<file path="config.mk">
export PLATFORM = asap7
export DESIGN_NAME = mac_accumulator
export DESIGN_NICKNAME = d
export VERILOG_FILES = /design/src/rtl/nn_fixed_pkg.sv /design/src/rtl/fx_shift_sat.sv /design/src/rtl/mac_accumulator.sv
export SDC_FILE = /design/constraint.sdc
export NUM_CORES = 1
export LEC_CHECK = 0
export ABC_AREA = 1
export BUFFER_PORTS_ARGS = -buffer_cell BUFx2_ASAP7_75t_R
export CORE_ASPECT_RATIO = 0.9
export CORE_UTILIZATION = 64
export CORNER = BC
export CTS_BUF_LIST = BUFx16f_ASAP7_75t_R
export DETAILED_ROUTE_END_ITERATION = 8
export PLACE_DENSITY = 0.84
export SLEW_MARGIN = 0
export SYNTH_ARGS = -nofsm -noshare
export SYNTH_HDL_FRONTEND = slang
export SYNTH_SLANG_ARGS = --single-unit
</file>
<file path="constraint.sdc">
# times in ps, capacitances in fF
create_clock -name clk -period 875 [get_ports clk]
set_input_delay 87.5 -clock clk [delete_from_list [all_inputs] [get_ports clk]]
set_output_delay 87.5 -clock clk [all_outputs]
set_load 1 [all_outputs]
</file>
<file path="src/rtl/nn_fixed_pkg.sv">
// Fixed-point (8.8 signed) constants and the pipeline-stage state type shared by
// the MAC, the sigmoid lookup and the later layer stages.
package nn_fixed_pkg;

  localparam int DATA_W = 16;
  localparam int FRAC_W = 8;

  localparam logic signed [DATA_W-1:0] SAT_MAX = 16'sh7FFF;
  localparam logic signed [DATA_W-1:0] SAT_MIN = 16'sh8000;

  localparam logic [DATA_W-1:0] ONE  = 16'h0100;
  localparam logic [DATA_W-1:0] ZERO = 16'h0000;

  typedef enum logic [2:0] {
    IDLE  = 3'd0,
    ACCUM = 3'd1,
    DRAIN = 3'd2,
    OUT   = 3'd3,
    HOLD  = 3'd4
  } stage_state_e;

  // Sign-extends an 8.8 value into a wider accumulator aligned to 2*FRAC_W fraction bits.
  function automatic logic [63:0] q88_to_acc64(input logic [DATA_W-1:0] v);
    logic signed [63:0] ext;
    ext = 64'(signed'(v));
    return ext <<< FRAC_W;
  endfunction

endpackage

</file>
<file path="src/rtl/fx_shift_sat.sv">
// Combinational arithmetic right shift of a wide signed value, saturated into a
// narrower signed result with an overflow flag.
module fx_shift_sat #(
  parameter int IN_W  = 40,
  parameter int OUT_W = 16,
  parameter int SHIFT = 8
) (
  input  logic [IN_W-1:0]  val_i,
  output logic [OUT_W-1:0] res_o,
  output logic             ovf_o
);

  logic signed [IN_W-1:0] shifted;
  logic [IN_W-OUT_W:0]    top_bits;
  logic                   fits;

  always_comb begin
    shifted  = $signed(val_i) >>> SHIFT;
    // The value fits when every bit above the result's sign bit repeats that sign bit.
    top_bits = shifted[IN_W-1:OUT_W-1];
    fits     = (top_bits == '0) || (top_bits == '1);
    res_o    = shifted[OUT_W-1:0];
    ovf_o    = 1'b0;
    if (!fits) begin
      ovf_o = 1'b1;
      res_o = shifted[IN_W-1] ? {1'b1, {(OUT_W-1){1'b0}}}
                              : {1'b0, {(OUT_W-1){1'b1}}};
    end
  end

endmodule

</file>
<file path="src/rtl/mac_accumulator.sv">
// Per-neuron multiply-accumulate: bias + sum(x*w) over N_INPUTS streamed 8.8 beats,
// saturated back to 8.8 and held with a one-cycle done pulse for the sigmoid stage.
module mac_accumulator
  import nn_fixed_pkg::*;
#(
  parameter int N_INPUTS = 16,
  parameter int DATA_W   = nn_fixed_pkg::DATA_W,
  parameter int FRAC_W   = nn_fixed_pkg::FRAC_W,
  parameter int ACC_W    = 40
) (
  input  logic              clk,
  input  logic              reset,
  input  logic              start,
  input  logic [DATA_W-1:0] bias,
  input  logic              in_valid,
  output logic              in_ready,
  input  logic [DATA_W-1:0] x_in,
  input  logic [DATA_W-1:0] w_in,
  output logic [DATA_W-1:0] mac_out,
  output logic              done,
  output logic              busy,
  output logic              ovf
);

  localparam int PROD_W = 2 * DATA_W;
  localparam int CNT_W  = $clog2(N_INPUTS + 1);
  localparam logic [CNT_W-1:0] LAST_IDX = CNT_W'(N_INPUTS - 1);

  stage_state_e             state_q;
  logic [CNT_W-1:0]         cnt_q;
  logic signed [PROD_W-1:0] prod_q;
  logic                     prod_vld_q;
  logic signed [ACC_W-1:0]  acc_q;
  logic signed [ACC_W-1:0]  acc_d;
  logic signed [ACC_W-1:0]  bias_ext;
  logic signed [ACC_W-1:0]  prod_ext;
  logic                     in_ready_q;
  logic                     busy_q;
  logic                     done_q;
  logic                     ovf_q;
  logic [DATA_W-1:0]        mac_out_q;
  logic                     beat;
  logic [DATA_W-1:0]        sat_res;
  logic                     sat_ovf;

  assign beat     = in_valid && in_ready_q;
  assign bias_ext = {{(ACC_W-DATA_W-FRAC_W){bias[DATA_W-1]}}, bias, {FRAC_W{1'b0}}};
  assign prod_ext = {{(ACC_W-PROD_W){prod_q[PROD_W-1]}}, prod_q};
  assign acc_d    = acc_q + prod_ext;

  fx_shift_sat #(
    .IN_W  (ACC_W),
    .OUT_W (DATA_W),
    .SHIFT (FRAC_W)
  ) u_shift_sat (
    .val_i (acc_q),
    .res_o (sat_res),
    .ovf_o (sat_ovf)
  );

  // Product is registered one cycle ahead of accumulation; DRAIN exists only to
  // fold in the product of the final accepted beat.
  always_ff @(posedge clk) begin
    if (reset) begin
      state_q    <= IDLE;
      cnt_q      <= '0;
      prod_q     <= '0;
      prod_vld_q <= 1'b0;
      acc_q      <= '0;
      in_ready_q <= 1'b0;
      busy_q     <= 1'b0;
      done_q     <= 1'b0;
      ovf_q      <= 1'b0;
      mac_out_q  <= ZERO;
    end else begin
      done_q     <= 1'b0;
      prod_vld_q <= 1'b0;
      if (prod_vld_q) begin
        acc_q <= acc_d;
      end

      case (state_q)
        IDLE, HOLD: begin
          if (start) begin
            state_q    <= ACCUM;
            acc_q      <= bias_ext;
            cnt_q      <= '0;
            ovf_q      <= 1'b0;
            busy_q     <= 1'b1;
            in_ready_q <= 1'b1;
          end
        end
        ACCUM: begin
          if (beat) begin
            prod_q     <= $signed(x_in) * $signed(w_in);
            prod_vld_q <= 1'b1;
            cnt_q      <= cnt_q + CNT_W'(1);
            if (cnt_q == LAST_IDX) begin
              in_ready_q <= 1'b0;
              state_q    <= DRAIN;
            end
          end
        end
        DRAIN: begin
          state_q <= OUT;
        end
        OUT: begin
          mac_out_q <= sat_res;
          ovf_q     <= sat_ovf;
          done_q    <= 1'b1;
          busy_q    <= 1'b0;
          state_q   <= HOLD;
        end
        default: begin
          state_q    <= IDLE;
          in_ready_q <= 1'b0;
          busy_q     <= 1'b0;
        end
      endcase
    end
  end

  assign in_ready = in_ready_q;
  assign busy     = busy_q;
  assign done     = done_q;
  assign ovf      = ovf_q;
  assign mac_out  = mac_out_q;

endmodule

</file>
After elaboration in Yosys (flattened, before gate mapping):

Index checks and enable logic that the tools add are counted.

* output and inout bits: 20
* register bits: 101
* logic and storage cells: 63

* bitwise operators: 3
* $mul: 1
* reduce and logical (&&, ||, !) cells: 16
* mux-type cells: 22
* equal/unequal tests: 9
* $add $sub $neg: 2

Operators by type and width (number)
* $mux W40: 3
* $add A40 B32 Y40: 1
* $mul A16 B16 Y32: 1
* $mux W16: 2
* $eq A25 B25 Y1 const B: 1
* $logic_not A25 Y1: 1
* $pmux W3 S4: 1
* $mux W5: 2
* $pmux W5 S2: 1
* $mux W3: 3
* $reduce_or A2 Y1: 4
* $mux W1: 7
* $eq A3 B2 Y1 const B: 2
* $ne A2 B2 Y1 const B: 3
* $reduce_and A2 Y1: 3
* $reduce_and A3 Y1: 2
* $add A5 B1 Y5 const B: 1
* $eq A5 B4 Y1 const B: 1
* $pmux W1 S2: 2
* $reduce_and A4 Y1: 1
* $reduce_bool A2 Y1: 2
* $eq A3 B1 Y1 const B: 1
* $eq A3 B3 Y1 const B: 1
* $logic_not A3 Y1: 1
* other kinds (4): 6

Logic depth before layout (Yosys ltp):

Gate-level depths: netlist of run 1.

* word-level depth: 4
* mapped depth: 25
* mapped depth without buffers: 23

By module:

A second synthesis of run 1 with hierarchy kept.

* cell total of the unflattened synthesis: 2172
* area total of the unflattened synthesis: 238.981 sq um

By module, submodules not included
* mac_accumulator: cells each 2106, area an instance 230.933 sq um, sequential area each 29.452 sq um, instances 1
* fx_shift_sat: cells each 66, area an instance 8.048 sq um, sequential area each 0.000 sq um, instances 1

Least setup slack after synthesis of run 1:

Ideal clock, no wire load.

* kind: input-to-reg
* from: input x_in[15]
* to: register prod_q[30]
* path buffers: 2
* setup time: 14.7 ps
* arrival: 684.9 ps
* data required time: 860.3 ps
* stages on the path: 21
* path slack: 175.4 ps
* cells stage by stage: BUFx2 > BUFx2 > AND2x2 > XNOR2x2 > AND2x2 > AO21x1 > INVx1 > FAx1 > FAx1 > FAx1 > FAx1 > INVx1 > FAx1 > XOR2x2 > AND2x2 > AND2x2 > INVx1 > OA211x2 > OAI21x1 > XNOR2x2 > AOI21x1

* cells in the longest elaborated chain, start to end: 1

RTL lines
* start, declared: line mac_accumulator.sv:17 `input logic [DATA_W-1:0] x_in,`
* $mul A16 B16 Y32: line mac_accumulator.sv:95 `prod_q <= $signed(x_in) * $signed(w_in);`
* end signal, assigned: line mac_accumulator.sv:95
* end, declared: line mac_accumulator.sv:31 `logic signed [PROD_W-1:0] prod_q;`

No other way between the ends.
A chain may end at the register's enable or synchronous reset.

Worst setup path in the final report of run 1:

Same ends and word-level chain as after synthesis.

==> results of run 1 <==
[cells in the mapped netlist (all sizes together)]
| cell | count |
|---|---|
| INV | 504 |
| AND2 | 330 |
| FA | 235 |
| AO21 | 166 |
| XOR2 | 158 |
| NOR2 | 142 |
| DFFHQN | 101 |
| AOI21 | 93 |
| BUF | 82 |
| NAND2 | 74 |
| OAI21 | 61 |
| XNOR2 | 37 |
| OA21 | 35 |
| OA211 | 32 |
| AND3 | 19 |
| AO32 | 15 |
| OR2 | 12 |
| NAND3 | 7 |
| AO221 | 6 |
| MAJ | 5 |
| AOI22 | 3 |
| OR4 | 3 |
| AND4 | 2 |
| AND5 | 2 |
| AO22 | 2 |
| AOI221 | 2 |
| NOR3 | 2 |
| OR3 | 2 |
| OR5 | 2 |
[placed cells by master, fill, tap and decap left out, drive strengths merged, types with 7 or more instances in the layout]
master	synthesis	routed
INV	504	509
OR2	12	12
DFFHQN	101	101
XNOR2	37	37
OA211	32	32
FA	235	235
AND3	19	19
NAND3	7	7
AO21	166	166
NOR2	142	142
AND2	330	330
OAI21	61	61
AO32	15	15
NAND2	74	74
BUF	82	81
OA21	35	35
AOI21	93	93
XOR2	158	158
[path summary, 6_finish.rpt]
| kind | end | startpoint | slack [ps] | cells after the start |
|---|---|---|---|---|
| hold / removal | busy | busy | 44 | 2 |
| setup reg to reg | acc_q[35] | prod_q[0] | 512 | 19 |
| hold reg to reg | busy | busy | 44 | 2 |
| setup / recovery | prod_q[30] | x_in[15] | 184 | 20 |
[cell type report]
class | instances | share of cell area
Timing Repair Buffer | 72 | 0.0218
Inverter | 504 | 0.0914
Clock inverter | 7 | 0.00501
Clock buffer | 9 | 0.0120
Tap cell | 132 | 0.0159
Sequential cell | 101 | 0.122
Multi-Input combinational cell | 1447 | 0.732
[per-stage QoR]
step	setup slack, ps	utilization	cells
finish	184	0.674	2272
global route	162	0.674	2272
CTS	186	0.674	2272
detailed placement	144	0.663	2256
global placement	163	0.663	2256
floorplan	175	-	2134
[worst max-delay path: stages]
cell and delay (ps):
BUFx2 26, AND2x2 26, XNOR2x2 27, AND2x2 15, AO21x1 32, INVx1 20
FAx1 82, FAx1 67, FAx1 73, FAx1 55, INVx1 14, FAx1 44
XOR2x2 35, AND2x2 18, AND2x2 16, INVx1 6, OA211x2 23, OAI21x1 7
XNOR2x2 26, AOI21x1 8
[per-layer routing]
| layer | up-vias | share of wire |
|---|---|---|
| M7 | - | 0 |
| M6 | 0 | 0 |
| M5 | 0 | 0.014 |
| M4 | 57 | 0.10 |
| M3 | 847 | 0.52 |
| M2 | 8700 | 0.36 |
| M1 | 5908 | - |
[flip-flops by register name, summed over array words and instances, names as in the netlist]
signal      cells
prod_vld_q      1
cnt_q           5
state_q         3
acc_q          40
in_ready        1
done            1
prod_q         32
mac_out        16
busy            1
ovf             1
[kinds of logic (layout without fill, tap and decap cells)]
group / Yosys count / count (layout) / synth area share
flip-flops: 101 / 101 / 0.126
AO/OA/AOI/OAI: 415 / 415 / 0.186
XOR/XNOR: 195 / 195 / 0.134
AND/OR/NAND/NOR: 597 / 597 / 0.227
adder cells (fa/ha/maj): 240 / 240 / 0.208
buffers and inverters: 586 / 592 / 0.120
==> summary.md, run 1 <==
| Metric | Value |
|---|---|
| Grt M2 use | `0.278` |
| Critical path data arrival time | `716 ps` |
| Syn Inst Count | `2134` |
| Sequential share of the synthesized area | `0.126` |
| Cell Area, Placed | `237 um^2` |
| Mapped Area | `234 um^2` |
| Setup violations, final | `0` |
| Setup Buffers After CTS | `0` |
| IO Port Bufs | `~70` |
| Global routing's busiest layer | `M2` |
| Startpoint Class | `primary input` |
| Total clock buffers created by CTS | `9` |
| DRT iter0 DRCs | `307` |
| Yosys reg bits | `101` |
| Pins over their slew limit | `0` |
| Core area | `358 um^2` |
| Post-Syn Area per Cell | `0.110 um^2` |
| # resized after CTS | `0` |
| Site row count | `66` |
| Final Hold Vio Count | `0` |
| Post-synth net total | `2421` |
| Routing usage on M4 | `0.0155` |
| Max-cap violation count | `0` |
| GR Overflow Total | `0` |
| Yosys warnings | `1` |
| Clk sinks | `~100` |
| Die width | `~22 um` |
| CP Capture Type | `register` |
| Clk slew on worst S/H paths | `11 ps` |
| Dpl hpwl | `~3.5 mm` |
| Register area | `~30 um^2` |
| Initial core utilization | `0.654` |
| Yosys top cell by area | `FAx1` |
| Root Driver | `BUFx16f` |
| 1st-pass router iterations | `4` |
| First-pass GRT wire length | `6.92 mm` |
| DR WL M3 | `between 2 and 2.5 mm` |
| Worst Hold Class | `register to register` |
| Die footprint | `447 um^2` |
| RSZ-0062 raised after global routing | `false` |
| Multi-input gate area | `~180 um^2` |
| Wire length on M4 | `417 um` |
| Fraction of layout cells with a size suffix above 1 | `0.324` |
| Nets | `2422` |
| Hold WS | `44.2 ps` |
| Netlist cell types | `34` |
| Number of global-route vias before repair | `15100` |
| Post-layout min period | `691 ps` |
| DR vias/cell | `6.83` |
| Synth top area share | `0.205` |
| # fillers | `1844` |
| Fmax | `1450 MHz` |
| Grt M3 use | `0.245` |
| Worst Max-Slew Pin Slew | `196 ps` |
| GRT Util Overall | `0.114` |
| Slew margin rel. | `0.388` |
| Fin crit share | `0.789` |
| Hold Buf Count CTS | `0` |
| ANT cells | `0` |
| Status | `finished, final reports clean` |
| Worst skew pair latency | `41 ps` |
| CTS tree | `built` |
| Max FO, Critical Path | `16` |
| Kind of critical path | `primary input to register` |
| Number of nets still failing antenna checks after routing | `0` |
| IO Pins | `72` |
| Largest net degree at the start of global routing | `51` |
| Final RePlAce weighted congestion | `0.568` |
| WL per Instance | `1.78 um` |
| M2 Wirelength | `between 1 and 1.5 mm` |
| Die Span Y | `around 20 um` |
| CTS Buffer Depth | `2` |
| Top cells by area, synth | `FAx1 20%, DFFHQNx1 13%, AND2x2 12%` |
| Clock Skew | `4.59 ps` |
| Synth-to-Final Area Change | `3.03%` |
| H-tree Lvls | `3` |
| Final instance area | `241 um^2` |
| Via count | `between 15000 and 20000` |
| WL final | `~4.0 mm` |
| CP required | `between 900 and 1000 ps` |
| DR DRC count | `0` |
| Post-route setup TNS | `0 ps` |
Power of run 1 is not shown: default switching activity piles up to over one toggle a cycle in this logic, so the estimate is an artifact.
==> run 2, diff against run 1 <==
- ABC_AREA: 1 -> 0
- CORE_UTILIZATION: 64 -> 58
- PLACE_DENSITY: 0.84 -> 0.81
- clock period: 875 -> 630 ps (I/O delays scaled with it)
==> run 2 against run 1 <==
Against the previous run:
- worst setup slack worse by 160 ps
- core utilization down 5.4 points
- non-clock buffer count up 89
- clock skew up 0.32 ps
- critical path depth up 3
- cell area up 6.2%
- routed wire length up 10%
- flip-flop and latch count unchanged
- via count up 8.2%
- register-to-register slack worse by 310 ps
==> summary.md, run 2 <==
| Metric | Value |
|---|---|
| Worst skew pair latency | `40 ps` |
| Die Span Y | `21.4 um` |
| Worst IR Drop VDD | `12.5 mV` |
| FF-to-FF setup slack | `205 ps` |
| GRT Util Overall | `0.110` |
| Multi-input gate area | `186 um^2` |
| CP cell instances | `BUFx2 > AND2x4 > FAx1 > INVx1 > FAx1 > FAx1 > FAx1 > INVx1 > FAx1 > INVx1 > FAx1 > OR2x2 > MAJx2 > MAJx2 > MAJx2 > INVx1 > AO32x1 > AO21x1 > AO32x1 > AOI21x1 > OA21x2 > XOR2x2 > AOI21x1` |
| Max-cap violation count | `0` |
| Synth cell count leaders | `442 x INVx1, 266 x AND2x2, 235 x FAx1` |
| Cell Area, Placed | `252 um^2` |
| Final Hold Vio Count | `0` |
| Core area | `413 um^2` |
| Hold Path End | `mac_out[10]` |
| CP Capture Type | `register` |
| Hold Buf Count CTS | `0` |
| Dpl hpwl | `3.80 mm` |
| CTS tree | `built` |
| Register area | `29.5 um^2` |
| Leak pwr | `around 190 nW` |
| IO Port Bufs | `71` |
| Worst r2r src | `prod_q[0]` |
| HP Start | `mac_out[10]` |
| Sequential share of the synthesized area | `0.121` |
| Top FF cell, synth | `DFFHQNx1` |
| Root Driver | `BUFx16f` |
| Worst Max-Slew Pin Slew | `174 ps` |
| Clock Skew | `between 4 and 5 ps` |
| Commonest non-fill, non-tap cell in the layout | `INVx1` |
| WL per Instance | `about 1.9 um` |
| Worst reg2reg path endpoint | `acc_q[39]` |
| Clk slew on worst S/H paths | `roughly 9.9 ps` |
| Max reg flops | `40` |
| Critical path data arrival time | `630 ps` |
| Status | `finished, final reports clean` |
| Yosys reg bits | `101` |
| IO Pins | `72` |
| Post-Syn Area per Cell | `0.113 um^2` |
| Nets | `between 2000 and 2500` |
| Grt M3 use | `0.237` |
| Largest net degree at the start of global routing | `56` |
| Syn Inst Count | `2147` |
| Slew margin rel. | `0.458` |
| Fmax | `1650 MHz` |
| Fin crit share | `0.961` |
| Max FO, Critical Path | `13` |
| 1st-pass router iterations | `4` |
| Post-synthesis async set-or-reset flop share | `0` |
| Initial core utilization | `0.590` |
| Final RePlAce weighted congestion | `0.624` |
| Pre-CTS WS | `-22.5 ps` |
| Site row count | `slightly above 70` |
| CP max stage cell | `FAx1` |
| Crit path top cell by count | `FAx1` |
| Yosys warnings | `1` |
| Total clock buffers created by CTS | `9` |
| First-pass GRT wire length | `7.56 mm` |
| Number of nets still failing antenna checks after routing | `0` |
| Post-route setup TNS | `0 ps` |
| Top-count cell post-synth | `INVx1` |
| Post-Layout Cell Count | `2341` |
| Power density over cell area | `between 20000 and 25000 mW/mm^2` |
| Mapped Area | `244 um^2` |
| Setup violations, final | `0` |
| Worst Hold Class | `register to register` |
| GR Overflow Total | `0` |
| Top cells by area, synth | `FAx1 20%, DFFHQNx1 12%, AND2x2 9.6%` |
| Netlist cell types | `41` |
| Most frequent cells in the layout | `442 x INVx1, 263 x AND2x2, 235 x FAx1` |
| Slowest cell delay on critical path | `58 ps` |
| Routing usage on M4 | `0.0132` |
| Worst r2r path cells | `16` |
| # fillers | `around 2100` |
| Number of global-route vias before repair | `16100` |
| Final instance area | `256 um^2` |
| Worst Hold Depth | `1` |
| Largest register by flop count | `acc_q` |
| RSZ-0062 raised after global routing | `false` |
| Fraction of layout cells with a size suffix above 1 | `0.421` |
| Grt M2 use | `0.264` |
| DR vias/cell | `roughly 7.2` |
| Synth-to-Final Area Change | `5.20%` |
| Hold WS | `just over 40 ps` |
| Placed Cells | `2324` |
| DRT iter0 DRCs | `429` |
| ANT cells | `0` |
| Global routing's busiest layer | `M2` |
| Startpoint Class | `primary input` |
| Die width | `approximately 24 um` |
| WL final | `4.45 mm` |
| Synth top area share | `0.197` |
| Post-layout min period | `605 ps` |
| Die footprint | `506 um^2` |
| Clk sinks | `101` |
| Yosys top cell by area | `FAx1` |
| CP required | `between 600 and 700 ps` |
| Pins over their slew limit | `0` |
| Kind of critical path | `primary input to register` |
| Via count | `between 15000 and 20000` |
| Post-synth net total | `around 2400` |
| H-tree Lvls | `3` |
| CTS Buffer Depth | `2` |
| Setup WS post-layout | `around 25 ps` |
| DR DRC count | `0` |
run 2: critical path, delay by kind of cell:
| kind | cells | cell delay [ps] |
|---|---|---|
| fa+ha+maj | 9 | 311 |
| compound gates | 6 | 113 |
| buf+inv | 5 | 72 |
| simple gates | 2 | 45 |
| xor+xnor | 1 | 20 |
run 2: cells by family (layout without fill, tap and decap cells):
| family | count (synthesis) | after routing | share of synthesized area |
|---|---|---|---|
| buf+inv | 567 | 619 | 0.117 |
| simple gates | 650 | 650 | 0.239 |
| flops | 101 | 101 | 0.121 |
| compound gates | 315 | 315 | 0.151 |
| fa+ha+maj | 304 | 304 | 0.234 |
| xor+xnor | 210 | 210 | 0.138 |
run 2: per-layer routing:
metal	wire length [um]	vias to the layer above	part of all wire
M7	0	-	0
M6	0	0	0
M5	71	2	0.016
M4	433	69	0.097
M3	2340	978	0.52
M2	1610	9487	0.36
M1	-	6248	-
run 2: what timing repair did:
action	in CTS	in global routing
setup endpoints to repair	0	3
setup buffers	0	1
resized for setup	0	0
run 2: worst max-delay path by stage:
stage               startpoint         end
finish                x_in[12]  prod_q[26]
global route          x_in[12]  prod_q[26]
CTS                   x_in[12]  prod_q[30]
floorplan              w_in[3]  prod_q[30]
global placement      x_in[12]  prod_q[30]
detailed placement    x_in[12]  prod_q[30]
run 2: stage by stage:
step	power, W	utilization
finish	0.00545	0.620
global route	0.00567	0.620
CTS	0.00545	0.620
detailed placement	0.00519	0.611
global placement	0.00513	0.611
floorplan	0.00451	-
run 2: layout make-up:
cell class              count  area share
flip-flops and latches    101       0.115
clock buffers              11      0.0138
clock inverters             5     0.00142
repair buffers            161      0.0530
well taps                 142      0.0162
multi-input cells        1479       0.725
inverters                 442      0.0755
run 2: power by group:
part | internal, W | leakage (nW) | total, W | switching, W
registers | 0.000273 | 16.5 | 0.000310 | 0.0000369
clock network | 0.000162 | 3.83 | 0.000262 | 0.000100
logic | 0.00262 | 170 | 0.00488 | 0.00226
total | 0.00305 | 191 | 0.00545 | 0.00240
(Power assumes the default switching activity.)
==> run 3, diff against run 2 <==
- BUFFER_PORTS_ARGS: -buffer_cell BUFx2_ASAP7_75t_R -> default
- CORE_UTILIZATION: 58 -> 59
- DONT_BUFFER_PORTS: default -> 1
- PLACE_DENSITY: 0.81 -> 0.8
==> run 3 against run 2 <==
Against the previous run:
- critical path depth shrank 1
- die area shrank 1.5%
- critical endpoint is now prod_q[25]
- clock skew is essentially flat
- register-to-register slack lost 4 ps
- final cell count shrank 6.3%
- flip-flop and latch count is the same
- core utilization shrank 2.7 points
- cell area shrank 5.0%
- maximum frequency grew 1.0%
- non-clock buffer count shrank 146
- hold slack lost 17 ps
- sequential share of layout area grew 0.61 points
==> summary.md, run 3 (synthesis gave the netlist of run 2 again) <==
| Metric | Value |
|---|---|
| Max FO, Critical Path | `24` |
| Worst Hold Depth | `1` |
| Worst Hold Class | `primary input to register` |
| Critical path data arrival time | `627 ps` |
| Dpl hpwl | `3.52 mm` |
| Clk slew on worst S/H paths | `roughly 9.3 ps` |
| Number of nets still failing antenna checks after routing | `0` |
| Root Driver | `BUFx16f` |
| Via count | `16000` |
| Commonest non-fill, non-tap cell in the layout | `INVx1` |
| Nets | `2335` |
| Number of global-route vias before repair | `~15000` |
| WL final | `4.24 mm` |
| GRT Util Overall | `0.106` |
| Worst r2r src | `prod_q[0]` |
| WL per Instance | `1.93 um` |
| Pre-CTS WS | `-5.77 ps` |
| Die footprint | `498 um^2` |
| Fin crit share | `0.951` |
| Clock Skew | `4.91 ps` |
| DR vias/cell | `7.29` |
| Pins over their slew limit | `0` |
| Post-layout min period | `599 ps` |
| Hold Buf Count CTS | `0` |
| Worst skew pair latency | `40 ps` |
| CTS tree | `built` |
| CP cell instances | `AND2x2 > FAx1 > INVx1 > FAx1 > INVx1 > FAx1 > INVx1 > FAx1 > INVx1 > FAx1 > INVx1 > FAx1 > XOR2x2 > AND3x1 > NAND2x1 > OR2x2 > OR3x1 > AO21x1 > AO21x1 > AOI22x1 > XOR2x2 > OA211x2` |
| CP Capture Type | `register` |
| Setup Buffers After CTS | `0` |
| Largest register by flop count | `acc_q` |
| Max reg flops | `40` |
| First-pass GRT wire length | `7.26 mm` |
| Die width | `23.4 um` |
| DRT iter0 DRCs | `395` |
| Synth-to-Final Area Change | `-0.0714%` |
| DR DRC count | `0` |
| Die Span Y | `21.3 um` |
| Worst reg2reg path endpoint | `acc_q[39]` |
| IO Port Bufs | `0` |
| HP Start | `reset` |
| Slowest cell delay on critical path | `73 ps` |
| Status | `finished, final reports clean` |
| Clk sinks | `roughly 100` |
| Startpoint Class | `primary input` |
| Kind of critical path | `primary input to register` |
| CP max stage cell | `FAx1` |
| Slew margin rel. | `0.461` |
| Post-route setup TNS | `0 ps` |
| RSZ-0062 raised after global routing | `false` |
| H-tree Lvls | `3` |
| Setup violations, final | `0` |
| Core area | `410 um^2` |
| Hold Path End | `state_q[0]` |
| Max-cap violation count | `0` |
| CP required | `658 ps` |
| 1st-pass router iterations | `4` |
| Final RePlAce weighted congestion | `0.576` |
| Fmax | `1670 MHz` |
| GR Overflow Total | `0` |
| Total clock buffers created by CTS | `9` |
| Crit path top cell by count | `FAx1` |
| Final Hold Vio Count | `0` |
| Fraction of layout cells with a size suffix above 1 | `0.379` |
| Most frequent cells in the layout | `443 x INVx1, 263 x AND2x2, 235 x FAx1` |
| Site row count | `71` |
| Worst r2r path cells | `16` |
| # resized after CTS | `0` |
| Largest net degree at the start of global routing | `56` |
| Initial core utilization | `0.594` |
| Setup WS post-layout | `30.6 ps` |
| Worst Max-Slew Pin Slew | `roughly 170 ps` |
| FF-to-FF setup slack | `201 ps` |
| Delay-heaviest family, CP | `adder cells` |
| Bufs and invs on worst path | `5` |
| IO Pins | `72` |
| CTS Buffer Depth | `2` |
| ANT cells | `0` |
## run 3: cell types whose count changed in the layout (fill, tap and decap cells not counted), sizes merged
cell | before | now
BUF | 172 | 24
## run 3: per-layer routing
layer / part of all wire / wire, um / global-route usage
M2: 0.37 / 1550 / 0.262
M3: 0.51 / 2150 / 0.219
M4: 0.11 / 479 / 0.0194
M5: 0.013 / 55 / 0.0118
M6: 0 / 0 / 0
M7: 0 / 0 / 0
## run 3: cell type report
class,count,area [um^2]
fill,2074,167
clock inverter,5,0.379
sequential,101,29.5
tap,142,4.14
clock buffer,9,2.89
inverter,442,19.3
timing repair buffer,15,1.37
multi-input combinational,1479,186
## run 3: worst max-delay path by stage
| stage | start | end | slack [ps] | cells after the start |
|---|---|---|---|---|
| 2_1_floorplan | w_in[3] | prod_q[30] | -0.6 | 24 |
| 3_3_place_gp | x_in[8] | prod_q[29] | 4 | 22 |
| 3_5_place_dp | w_in[6] | prod_q[29] | -6 | 22 |
| 4_1_cts | x_in[10] | prod_q[29] | 40 | 22 |
| 5_1_grt | w_in[2] | prod_q[31] | 14 | 18 |
| 6_report | w_in[5] | prod_q[25] | 31 | 22 |
## run 3: worst reg2reg max path, stage delays in order, from the launching register on
cell and delay, ps:
DFFHQNx1 49, NOR2x1 16, FAx1 22, INVx1 15
FAx1 22, MAJx2 26, MAJx2 21, OA211x2 27
OA31x2 22, OA21x2 22, OA211x2 27, OAI21x1 30
AND4x1 37, OA21x2 25, NOR3x1 17, OA21x2 23
OR3x2 22
## run 3: stage by stage
step / instances / cell area, um^2 / util / hold slack (ps)
2_1_floorplan: 2147 / 245 / - / 39.0
3_3_place_gp: 2179 / 240 / 0.586 / 40.2
3_5_place_dp: 2179 / 240 / 0.586 / 40.3
4_1_cts: 2193 / 243 / 0.594 / 20.4
5_1_grt: 2193 / 243 / 0.594 / 23.3
6_report: 2193 / 243 / 0.594 / 23.1
Power of run 3 is left out for the same reason.
